[src/rtl/vga_timing_generator.sv]
// VGA 640x480@60 timing generator with one-pixel registered output stage.
// Optional build macro: VGA_TEST_PATTERN_EN enables a 16x16 checkerboard
// on pixel_out when test_mode=1; without it test_mode is accepted but ignored.

package vga_pkg;
    typedef struct packed {
        int unsigned pixel_x_bits;
        int unsigned pixel_y_bits;
    } vga_params_t;

    localparam vga_params_t VGA_PARAMS_DEFAULT = '{pixel_x_bits: 10, pixel_y_bits: 10};
endpackage

module vga_timing_generator #(
    parameter vga_pkg::vga_params_t params = vga_pkg::VGA_PARAMS_DEFAULT,
    parameter int H_VISIBLE = 640,
    parameter int H_FRONT   = 16,
    parameter int H_SYNC    = 96,
    parameter int H_BACK    = 48,
    parameter int V_VISIBLE = 480,
    parameter int V_FRONT   = 10,
    parameter int V_SYNC    = 2,
    parameter int V_BACK    = 33
) (
    input  logic                           clk,
    input  logic                           reset_n,
    input  logic                           pixel_en,
    output logic [params.pixel_x_bits-1:0] pixel_x_target_next,
    output logic [params.pixel_y_bits-1:0] pixel_y_target_next,
    input  logic                           pixel_value_next,
    output logic                           h_sync,
    output logic                           v_sync,
    output logic                           pixel_out,
    output logic                           video_active,
    output logic                           frame_start,
    input  logic                           test_mode
);

    localparam int H_TOTAL = H_VISIBLE + H_FRONT + H_SYNC + H_BACK;
    localparam int V_TOTAL = V_VISIBLE + V_FRONT + V_SYNC + V_BACK;

    localparam logic [10:0] H_LAST     = 11'(H_TOTAL - 1);
    localparam logic [10:0] V_LAST     = 11'(V_TOTAL - 1);
    localparam logic [10:0] H_VIS      = 11'(H_VISIBLE);
    localparam logic [10:0] V_VIS      = 11'(V_VISIBLE);
    localparam logic [10:0] HS_FIRST   = 11'(H_VISIBLE + H_FRONT);
    localparam logic [10:0] HS_LAST    = 11'(H_VISIBLE + H_FRONT + H_SYNC - 1);
    localparam logic [10:0] VS_FIRST   = 11'(V_VISIBLE + V_FRONT);
    localparam logic [10:0] VS_LAST    = 11'(V_VISIBLE + V_FRONT + V_SYNC - 1);

    logic [10:0] h_cnt;
    logic [10:0] v_cnt;

    logic h_wrap;
    logic frame_wrap;
    logic active_comb;
    logic hs_low_comb;
    logic vs_low_comb;
    logic pixel_comb;

`ifndef VGA_TEST_PATTERN_EN
    logic test_mode_unused;
    assign test_mode_unused = test_mode;
`endif

    // Coordinate requested from the decoder is the current counter position.
    assign pixel_x_target_next = h_cnt[params.pixel_x_bits-1:0];
    assign pixel_y_target_next = v_cnt[params.pixel_y_bits-1:0];

    // Decode the current counter position into region, sync and pixel values.
    always_comb begin
        h_wrap      = (h_cnt == H_LAST);
        frame_wrap  = h_wrap && (v_cnt == V_LAST);
        active_comb = (h_cnt < H_VIS) && (v_cnt < V_VIS);
        hs_low_comb = (h_cnt >= HS_FIRST) && (h_cnt <= HS_LAST);
        vs_low_comb = (v_cnt >= VS_FIRST) && (v_cnt <= VS_LAST);
        pixel_comb  = active_comb & pixel_value_next;
`ifdef VGA_TEST_PATTERN_EN
        if (test_mode) begin
            pixel_comb = active_comb & (h_cnt[4] ^ v_cnt[4]);
        end
`endif
    end

    // Horizontal/vertical position counters, advancing once per pixel strobe.
    always_ff @(posedge clk) begin
        if (!reset_n) begin
            h_cnt <= '0;
            v_cnt <= '0;
        end else if (pixel_en) begin
            if (h_wrap) begin
                h_cnt <= '0;
                if (v_cnt == V_LAST) begin
                    v_cnt <= '0;
                end else begin
                    v_cnt <= v_cnt + 11'd1;
                end
            end else begin
                h_cnt <= h_cnt + 11'd1;
            end
        end
    end

    // Registered video/sync outputs, one pixel behind the counter position.
    always_ff @(posedge clk) begin
        if (!reset_n) begin
            h_sync       <= 1'b1;
            v_sync       <= 1'b1;
            pixel_out    <= 1'b0;
            video_active <= 1'b0;
        end else if (pixel_en) begin
            h_sync       <= ~hs_low_comb;
            v_sync       <= ~vs_low_comb;
            pixel_out    <= pixel_comb;
            video_active <= active_comb;
        end
    end

    // Single-clock frame pulse; cleared on every clock that is not the wrap strobe.
    always_ff @(posedge clk) begin
        if (!reset_n) begin
            frame_start <= 1'b0;
        end else begin
            frame_start <= pixel_en & frame_wrap;
        end
    end

endmodule
[config.mk]
export PLATFORM = ihp-sg13g2
export DESIGN_NAME = vga_timing_generator
export DESIGN_NICKNAME = d
export VERILOG_FILES = /design/src/rtl/vga_timing_generator.sv
export SDC_FILE = /design/constraint.sdc
export NUM_CORES = 1
export LEC_CHECK = 0
export BUFFER_PORTS_ARGS = -buffer_cell sg13g2_buf_2
export CORE_UTILIZATION = 55
export CTS_BUF_LIST = sg13g2_buf_8 sg13g2_buf_16
export DETAILED_ROUTE_END_ITERATION = 10
export PLACE_DENSITY = 0.81
export SYNTH_ARGS = -nofsm -noshare
export SYNTH_HDL_FRONTEND = slang
export SYNTH_SLANG_ARGS = --single-unit
[constraint.sdc]
create_clock -name clk -period 1.4 [get_ports clk]
set_input_delay 0.14 -clock clk [delete_from_list [all_inputs] [get_ports clk]]
set_output_delay 0.14 -clock clk [all_outputs]
set_load 0.005 [all_outputs]
# [After elaboration in Yosys (flattened, before gate mapping)]
# Cells that the tools add are included.
# Widths: inputs -> output; s select.
[word_totals] ff_bits=27 in_bits=5
[classes] add_sub_neg=2 magnitude_cmp=6 eq_ne=2 mux=2 bitwise=4 n_reduce_logical=5
[op_table] operator="$add 11x1->11 const B" count=2
[op_table] operator="$eq 11x10->1 const B" count=2
[op_table] operator="$mux 11" count=2
[op_table] operator="$ge 11x10->1 const B" count=1
[op_table] operator="$ge 11x9->1 const B" count=1
[op_table] operator="$le 11x10->1 const B" count=1
[op_table] operator="$le 11x9->1 const B" count=1
[op_table] operator="$lt 11x10->1 const B" count=1
[op_table] operator="$lt 11x9->1 const B" count=1
[op_table] operator="$logic_and 1x1->1" count=4
[op_table] operator="$and 1x1->1" count=2
[op_table] operator="$not 1->1" count=2
[op_table] operator="$reduce_and 2->1" count=1

# [Longest topological paths before layout]
# Gate-level depths: netlist of the first run.
[depth] depth_word=3 depth_mapped=7

# [Worst setup path after synthesis of the first run]
# Ideal clock, no wire load.
[synth_path] path_kind="register -> register" start="register h_cnt[5]" end="register v_cnt[8]" setup_time_ns=0.125 arrival_ns=1.047 required_time_ns=1.275 setup_slack_ns=0.228 path_stages_with_launch=7 path_buffers=1 synth_period_minus_slack_ns=1.172 cell_sequence="dfrbpq_1 -> or2_1 -> nor4_2 -> nand4_1 -> buf_4 -> or3_1 -> a21oi_1"
[synth_between] elab_chain_len=2
[synth_rtl] element="from (decl)" line="51" rtl="logic [10:0] h_cnt;"
[synth_rtl] element="from (signal assigned)" line="99" rtl="h_cnt <= h_cnt + 11'd1;"
[synth_rtl] element="$eq 11x10->1" line="72" rtl="h_wrap = (h_cnt == H_LAST);"
[synth_rtl] element="$reduce_and 2->1 (no line)"
[synth_rtl] element="to (signal assigned)" line="96" rtl="v_cnt <= v_cnt + 11'd1;"
[synth_rtl] element="to (decl)" line="52" rtl="logic [10:0] v_cnt;"
# Every way passes these cells.
# A chain may end at the register's enable or synchronous reset.

# [Final worst setup path of the first run]
[layout_path] start="register h_cnt[0]" end="register v_cnt[0]"
# The elaborated chain is that of the path after synthesis.

==> results of run 1 <==
## flip-flops by register name, indices dropped and copies added, names as in the netlist
| signal | flops |
|---|---|
| h_cnt | 11 |
| v_cnt | 11 |
| v_sync | 1 |
| frame_start | 1 |
| pixel_out | 1 |
| h_sync | 1 |
| video_active | 1 |
## cells by family after synthesis
logic type / share of synthesized area
flops: 0.502
mux: 0.0152
compound gates: 0.0413
simple gates: 0.261
xor+xnor: 0.0992
other cells: 0.00275
buf+inv: 0.0785
## path summary, 6_finish.rpt
path                                    from           end  slack [ns]
worst max-delay path                h_cnt[0]      v_cnt[0]        0.16
worst min-delay path                 reset_n        v_sync        0.18
worst max register to register      h_cnt[0]      v_cnt[0]        0.16
worst min register to register  video_active  video_active        0.31
## layout by cell type (no fill, tap or decap)
cell,n
buf_2,29
dfrbpq_1,27
tiehi,27
nor2_1,19
nand2_1,14
xor2_1,11
nand4_1,11
xnor2_1,7
o21ai_1,7
nand3_1,7
inv_1,5
a21oi_1,5
buf_8,5
buf_1,5
and2_1,4
nand2b_1,3
nor4_1,3
or3_1,3
nor3_1,3
or2_1,2
mux2_2,2
nor2b_1,2
nor4_2,1
nor2_2,1
nand2_2,1
and3_1,1
and4_1,1
## stage by stage
stage | utilization | power (mW) | setup WS [ns]
2_1_floorplan | - | 1.09 | 0.228
3_3_place_gp | 0.666 | 1.10 | 0.175
3_5_place_dp | 0.666 | 1.10 | 0.123
4_1_cts | 0.694 | 1.55 | 0.120
5_1_grt | 0.695 | 1.59 | 0.0492
6_report | 0.695 | 1.54 | 0.159
## cells in the mapped netlist (all sizes together)
master / count / area (um2)
a21oi: 5 / 45.4
and2: 4 / 36.3
and3: 1 / 12.7
and4: 1 / 14.5
buf: 24 / 185
dfrbpq: 27 / 1320
inv: 4 / 21.8
mux2: 2 / 39.9
nand2: 15 / 112
nand2b: 3 / 27.2
nand3: 7 / 63.5
nand4: 11 / 120
nor2: 20 / 145
nor2b: 2 / 18.1
nor3: 3 / 27.2
nor4: 4 / 54.4
o21ai: 7 / 63.5
or2: 2 / 18.1
or3: 3 / 38.1
tiehi: 1 / 7.26
xnor2: 7 / 102
xor2: 11 / 160
## power by group through the flow
stage          Sequential [mW]  Clock [mW]  Combinational (mW)
2_1_floorplan             1.06           0              0.0258
3_3_place_gp              1.06           0              0.0381
3_5_place_dp              1.06           0              0.0392
4_1_cts                   1.05       0.459              0.0394
5_1_grt                   1.05       0.488              0.0464
6_report                  1.05       0.444              0.0404
## final cells by class
| class | instances | area (um2) | share of cell area |
|---|---|---|---|
| clock buffer | 5 | 118 | 0.0385 |
| multi-input combinational | 108 | 1100 | 0.359 |
| inverter | 4 | 21.8 | 0.00710 |
| timing repair buffer | 34 | 299 | 0.0977 |
| clock inverter | 1 | 5.44 | 0.00178 |
| sequential | 27 | 1320 | 0.432 |
| tie | 27 | 196 | 0.0639 |
## metal layers
metal / wire, um / part of all wire
Metal5: 0 / 0
Metal2: 2410 / 0.57
Metal4: 97 / 0.023
Metal3: 1740 / 0.41
==> results.toml, run 1 <==
[power_and_ir_drop]
swShare = 0.137
seq_power_share = 0.685
vdd_drop_max_v = 0.00392
leakage_nw = 99.3
p_switching_mw = 0.210
clkPwrFrac = 0.289
power.internal_mw = 1.33
p_per_area_mw_per_mm2 = 501
combPwrFrac = 0.026

[clock_network]
cts_resized = 0
clk_latency_ns = 0.15
clock_path_buffers = 2
cts_htree_levels = 2
postCtsSetupBuffers = 0
cts_tree = "done"
cts_made_buffers = 5
clk_pin_slew_ns = 0.03
hold_buffers = 0
cts_root_buf = "buf_8"
clkSinkCount = 27

[synthesis]
synth_area_mm2 = 0.00263
synth.distinct_cells = 26
yosysSeqAreaShare = 0.502
ys_ff_latch = 27
yosys_warnings = 1
avgSynthCellArea_um2 = 16.1
syn_inst = 164

[setup_path]
worst-setup-path-type = "flip-flop to flip-flop"
critPathTopFamily = "simple AND/OR/NAND/NOR gates"
startpoint_type = "flip-flop"
end_kind = "flip-flop"
critPathBufInv = 1
cp_cell_sequence = "nand4_1 -> nor2_2 -> buf_2 -> nand2_2 -> o21ai_1 -> nor2_1"
crit_slowest_cell = "dfrbpq_1"
required_ns = 1.42
cpPeakStageDelay_ns = 0.23
crit_arrival_ns = 1.26
reg2reg_depth = 6
critical_path_depth = 6
cp_max_fo = 7

[floorplan]
row_count = 17
io_pins = 30
nWellTaps = 0
start_util = 0.597
die_x_um = 104
coreArea_mm2 = 0.00441
die-area_mm2 = 0.0109
die_y_um = 104

[sta]
period_needed_ns = 1.24
hold_violations = 0
rsz0062_at_grt = "no"
min_period_over_period = 0.887
drv_fanout = 0
clock.fmax_mhz = 806
max_slew_margin = 0.894
setup_viol = 0
fin_skew_ns = 0.00359
drv_slew = 0
tightest_slew_ns = 0.266
tns_ns = 0
hold_ws_ns = 0.180

[detailed_routing]
wire_per_inst_um = 20.6
routed-via-count = 1131
drc = 0
vias_per_cell = 5.49
drt.antenna.violating_nets = 0
drtIter0Drc = 35
routed_wl_um = 4250
dr.pass1.iters = 4

[global_routing]
grt.busiest_layer = "Metal2"
grt_max_degree = 9
grt_usage = 0.0581
antenna_found_initial = 0
use_metal3 = 0.0821
metal2_usage = 0.161
gr-total-overflow = 0
grt_use_metal4 = 0
grt_pass1_vias = 1113
grt_pass1_wl_um = 6920

[finish]
final_cell_area_mm2 = 0.00306
nets = 212
drive_above_1_share = 0.189
stdcell_count = 206
fillers = 212
area_delta_synth_final_pct = 16.3
diodes = 0

[placed_design]
hpwl_um = 3370
dp_cells = 200
place_area_mm2 = 0.00294
port_buffers = 28
place_congestion = 0.477

[worst_hold_path]
hold_class = "input port to flip-flop"
worstHoldPathCells = 2

[status]
status = "complete, no violations"

[job]
maxCapViolCount = 0
Note: power is estimated with default switching activity, not from simulation.
==> inputs of run 2 (changes only) <==
==> constraint.sdc (replaced) <==
create_clock -name clk -period 1.17 [get_ports clk]
set_input_delay 0.117 -clock clk [delete_from_list [all_inputs] [get_ports clk]]
set_output_delay 0.117 -clock clk [all_outputs]
set_load 0.005 [all_outputs]
==> run 2 against run 1 <==
Effect of this change:
- die area unchanged
- via count is 4.7% higher
- register-to-register slack worse by 0.08 ns
- critical path depth unchanged
- clock skew is 0.00094 ns higher
- non-clock buffer count is 17 higher
- sequential share of layout area shrank 1.7 points
- cell count grew 8.3%
- sequential power is 20% higher
- routed wire length grew 5.2%
- largest power group unchanged
==> results.toml, run 2 (synthesis gave the netlist of run 1 again) <==
[sta]
setup_viol = 0
setup_ws_ns = 0.0807
period_needed_ns = 1.09
drv_slew = 0
max_slew_margin = 0.918
tightest_slew_ns = 0.205
rsz0062_at_grt = "yes"
clock.fmax_mhz = 918
fin_skew_ns = 0.00453
min_period_over_period = 0.931
drv_fanout = 0
hold_violations = 0

[floorplan]
nWellTaps = 0
die_x_um = 104
io_pins = 30
start_util = 0.597
die-area_mm2 = 0.0109
coreArea_mm2 = 0.00441
row_count = 17
die_y_um = 104

[setup_path]
cp_max_fo = 7
r2r_slack_ns = 0.08
worst-setup-path-type = "flip-flop to flip-flop"
crit_arrival_ns = 1.12
required_ns = 1.20
startpoint_type = "flip-flop"
end_kind = "flip-flop"

[detailed_routing]
routed-via-count = 1184
routed_wl_um = 4470
wire_per_inst_um = 20.1
dr.pass1.iters = 4
vias_per_cell = 5.31
drtIter0Drc = 70
drt.antenna.violating_nets = 0
drc = 0

[placed_design]
dp_cells = 217
port_buffers = 28
place_area_mm2 = 0.00306
hpwl_um = 3670
post-place-ws_ns = 0.0455
place_congestion = 0.473

[finish]
final_common_cell = "buf_2"
final_cell_area_mm2 = 0.00319
ff_latch_area_mm2 = 0.00132
nets = 229
diodes = 0
stdcell_count = 223
fillers = 204
layout_common_cells = "buf_2, tiehi, dfrbpq_1, buf_1, nor2_1"
area_delta_synth_final_pct = 21.2
reg_top3 = "h_cnt (11), v_cnt (11)"
multi_input_area_mm2 = 0.00110
drive_above_1_share = 0.188

[clock_network]
cts_made_buffers = 5
cts_tree = "done"
clk_pin_slew_ns = 0.03
cts_root_buf = "buf_8"
hold_buffers = 0
cts_htree_levels = 2
clk_latency_ns = 0.14
clock_path_buffers = 2
clkSinkCount = 27

[power_and_ir_drop]
vdd_drop_max_v = 0.00603
leakage_nw = 91.9
power_mw = 1.84
p_per_area_mw_per_mm2 = 577

[global_routing]
grt_pass1_vias = 1218
gr-total-overflow = 0
antenna_found_initial = 0
grt_pass1_wl_um = 7500
grt_max_degree = 9
grt_usage = 0.0626

[worst_hold_path]
hold_class = "input port to flip-flop"

[job]
maxCapViolCount = 0

[status]
status = "complete, no violations"
==> run 2: cell types whose count changed in the layout (fill, tap and decap cells not counted), sizes merged <==
cell	delta
buf	+17
==> run 2: final timing paths <==
path | start | endpoint | depth (start not counted)
worst min-delay path | reset_n | h_sync | 2
worst max-delay path | h_cnt[6] | v_cnt[10] | 6
worst max register to register | h_cnt[6] | v_cnt[10] | 6
worst min register to register | video_active | video_active | 2
==> run 2: area by class of cell <==
| type | count | area share |
|---|---|---|
| sequential | 27 | 0.415 |
| multi-input combinational | 108 | 0.345 |
| timing repair buffer | 51 | 0.134 |
| tie | 27 | 0.0614 |
| clock buffer | 5 | 0.0369 |
| inverter | 4 | 0.00682 |
| clock inverter | 1 | 0.00170 |
==> run 2: critical path, cell delays in order (launching register included) <==
cell and delay [ns]:
dfrbpq_1 0.18, or2_1 0.12, nor4_2 0.15, buf_2 0.16, nand4_1 0.14, xnor2_1 0.11
and2_1 0.11
==> run 2: report_power, final <==
group	internal [mW]	switching, mW	total (mW)
logic	0.0192	0.0378	0.0570
registers	1.25	0.00320	1.26
clock network	0.318	0.212	0.530
==> run 2: routing by layer <==
metal	up-vias	global-route usage	routed length, um
Metal1	647	-	-
Metal2	514	0.171	2490
Metal3	23	0.0902	1900
Metal4	0	0	83
Metal5	-	0	0
==> run 2: stage by stage <==
step	TNS [ns]	hold WS, ns	utilization
after floorplan	0	0.181	-
after global placement	0	0.292	0.694
after detailed placement	0	0.300	0.694
after CTS	0	0.148	0.722
after global routing	-0.0661	0.165	0.724
final	0	0.153	0.724
==> run 2: timing repair <==
item	4_1_cts	5_1_grt
resized for setup	0	4
setup endpoints to repair	0	10
setup buffers	0	0
==> inputs of run 3 (changes only) <==
==> constraint.sdc (replaced) <==
create_clock -name clk -period 1.1 [get_ports clk]
set_input_delay 0.11 -clock clk [delete_from_list [all_inputs] [get_ports clk]]
set_output_delay 0.11 -clock clk [all_outputs]
set_load 0.005 [all_outputs]
==> run 3 against run 2 <==
Effect of this change:
- the run now ends with setup timing unresolved
- sequential share of layout area down 1.2 points
- fmax is 1.1% lower
- clock skew shrank 0.0020 ns
- routed wire length increased by 8.9%
- largest cell class unchanged
- cell count grew 3.6%
- core utilization increased by 2.7 points
- clock-buffer cell count stayed put
- first-iteration DRC count increased by 60%
- die area is the same
- total power increased by 7.2%
- combinational power increased by 10%
- global-route usage up 0.15 points
==> results.toml, run 3 (synthesis gave the netlist of run 1 again) <==
[setup_path]
cp_max_fo = 7
worst-setup-path-type = "flip-flop to flip-flop"
reg2reg_depth = 7
startpoint_type = "flip-flop"
regToRegStartpoint = "h_cnt[6]"
required_ns = 1.12
r2r_slack_ns = -0.002
critPathBufInv = 2
critPathTopFamily = "simple AND/OR/NAND/NOR gates"
crit_slowest_cell = "dfrbpq_2"
r2r-end = "v_cnt[1]"
crit_arrival_ns = 1.13
cp_cell_sequence = "or2_1 -> nor4_2 -> buf_2 -> buf_1 -> nand3_1 -> xor2_1 -> nor2_1"
end_kind = "flip-flop"
cpPeakStageDelay_ns = 0.18

[global_routing]
grt_usage = 0.0641
grt_max_degree = 9
antenna_found_initial = 0
grt_pass1_vias = 1231
gr-total-overflow = 0
grt_pass1_wl_um = 7560

[sta]
clock.fmax_mhz = 908
drv_slew = 0
fin_skew_ns = 0.00252
period_needed_ns = 1.10
hold_violations = 0
tns_ns = -0.00258
rsz0062_at_grt = "yes"
drv_fanout = 0
max_slew_margin = 0.926
min_period_over_period = 1.00
hold_ws_ns = 0.149
tightest_slew_ns = 0.186
setup_ws_ns = -0.00156
setup_viol = 2

[clock_network]
clock_path_buffers = 2
cts_root_buf = "buf_8"
clkSinkCount = 27
cts_tree = "done"
clk_pin_slew_ns = 0.03
cts_htree_levels = 2
cts_made_buffers = 5
clk_latency_ns = 0.15

[power_and_ir_drop]
seq_power_share = 0.677
p_switching_mw = 0.276
combPwrFrac = 0.032
vdd_drop_max_v = 0.00627
p_per_area_mw_per_mm2 = 596
leakage_nw = 90.4
power.internal_mw = 1.70
clkPwrFrac = 0.292
swShare = 0.140

[placed_design]
post-place-ws_ns = -0.00595
hpwl_um = 3700
place_congestion = 0.484
port_buffers = 28
dp_cells = 219
place_area_mm2 = 0.00308

[floorplan]
die_y_um = 104
die-area_mm2 = 0.0109
io_pins = 30
die_x_um = 104
start_util = 0.597
row_count = 17
coreArea_mm2 = 0.00441
nWellTaps = 0

[detailed_routing]
routed-via-count = 1255
drtIter0Drc = 112
drc = 0
vias_per_cell = 5.43
drt.antenna.violating_nets = 0
dr.pass1.iters = 4
routed_wl_um = 4870
wire_per_inst_um = 21.1

[finish]
stdcell_count = 231
reg_top3 = "h_cnt (11), v_cnt (11)"
final_common_cell = "buf_2"
nets = 235
diodes = 0
drive_above_1_share = 0.242
final_cell_area_mm2 = 0.00331
area_delta_synth_final_pct = 25.8
layout_common_cells = "buf_2, tiehi, buf_1, dfrbpq_1, nor2_1"
fillers = 187

[job]
maxCapViolCount = 0

[worst_hold_path]
min_from = "pixel_value_next"
hold_class = "input port to flip-flop"
min_to = "pixel_out"
worstHoldPathCells = 3

[status]
status = "finished with violations"
violations = "setup timing"
[run 3: what timing repair did]
action / in CTS / in global routing
endpoints found under the setup margin: 4 / 15
hold endpoints to repair: 0 / 0
pin swaps: 1 / 8
resized for setup: 2 / 12
gates cloned: 0 / 0
setup buffers: 0 / 4
hold buffers: 0 / 0
[run 3: worst register-to-register path, delay by kind of cell, from the launching register on]
kind / cells / stage delay, ns
buf+inv: 2 / 0.26
xor+xnor: 1 / 0.12
simple gates: 4 / 0.42
flops: 1 / 0.18
[run 3: power groups by stage]
| stage | logic (mW) | registers [mW] | clock network (mW) |
|---|---|---|---|
| after floorplan | 0.0328 | 1.35 | 0 |
| after global placement | 0.0570 | 1.35 | 0 |
| after detailed placement | 0.0599 | 1.35 | 0 |
| after CTS | 0.0600 | 1.34 | 0.585 |
| after global routing | 0.0721 | 1.34 | 0.624 |
| final | 0.0627 | 1.34 | 0.576 |
[run 3: layer usage]
| metal | GRT usage | wire, um |
|---|---|---|
| Metal5 | 0 | 0 |
| Metal2 | 0.174 | 2740 |
| Metal4 | 0.00361 | 185 |
| Metal3 | 0.0905 | 1950 |
[run 3: worst max-delay path by stage]
stage,start,endpoint,cells past startpoint
2_1_floorplan,h_cnt[6],v_cnt[8],6
3_3_place_gp,h_cnt[1],v_cnt[8],6
3_5_place_dp,h_cnt[0],v_cnt[7],6
4_1_cts,h_cnt[6],v_cnt[0],6
5_1_grt,v_cnt[5],v_cnt[10],5
6_report,h_cnt[6],v_cnt[1],7
[run 3: metrics by stage]
step                utilization  total power, mW
finish                    0.751             1.97
detailed placement        0.699             1.41
global placement          0.699             1.40
CTS                       0.732             1.98
global route              0.751             2.03
floorplan                     -             1.38
[run 3: layout make-up]
| type | instances | area (um2) | area share |
|---|---|---|---|
| sequential | 27 | 1330 | 0.403 |
| multi-input combinational | 108 | 1140 | 0.343 |
| timing repair buffer | 57 | 490 | 0.148 |
| tie | 27 | 196 | 0.0591 |
| clock buffer | 5 | 118 | 0.0356 |
| inverter | 4 | 21.8 | 0.00657 |
| clock inverter | 3 | 16.3 | 0.00493 |
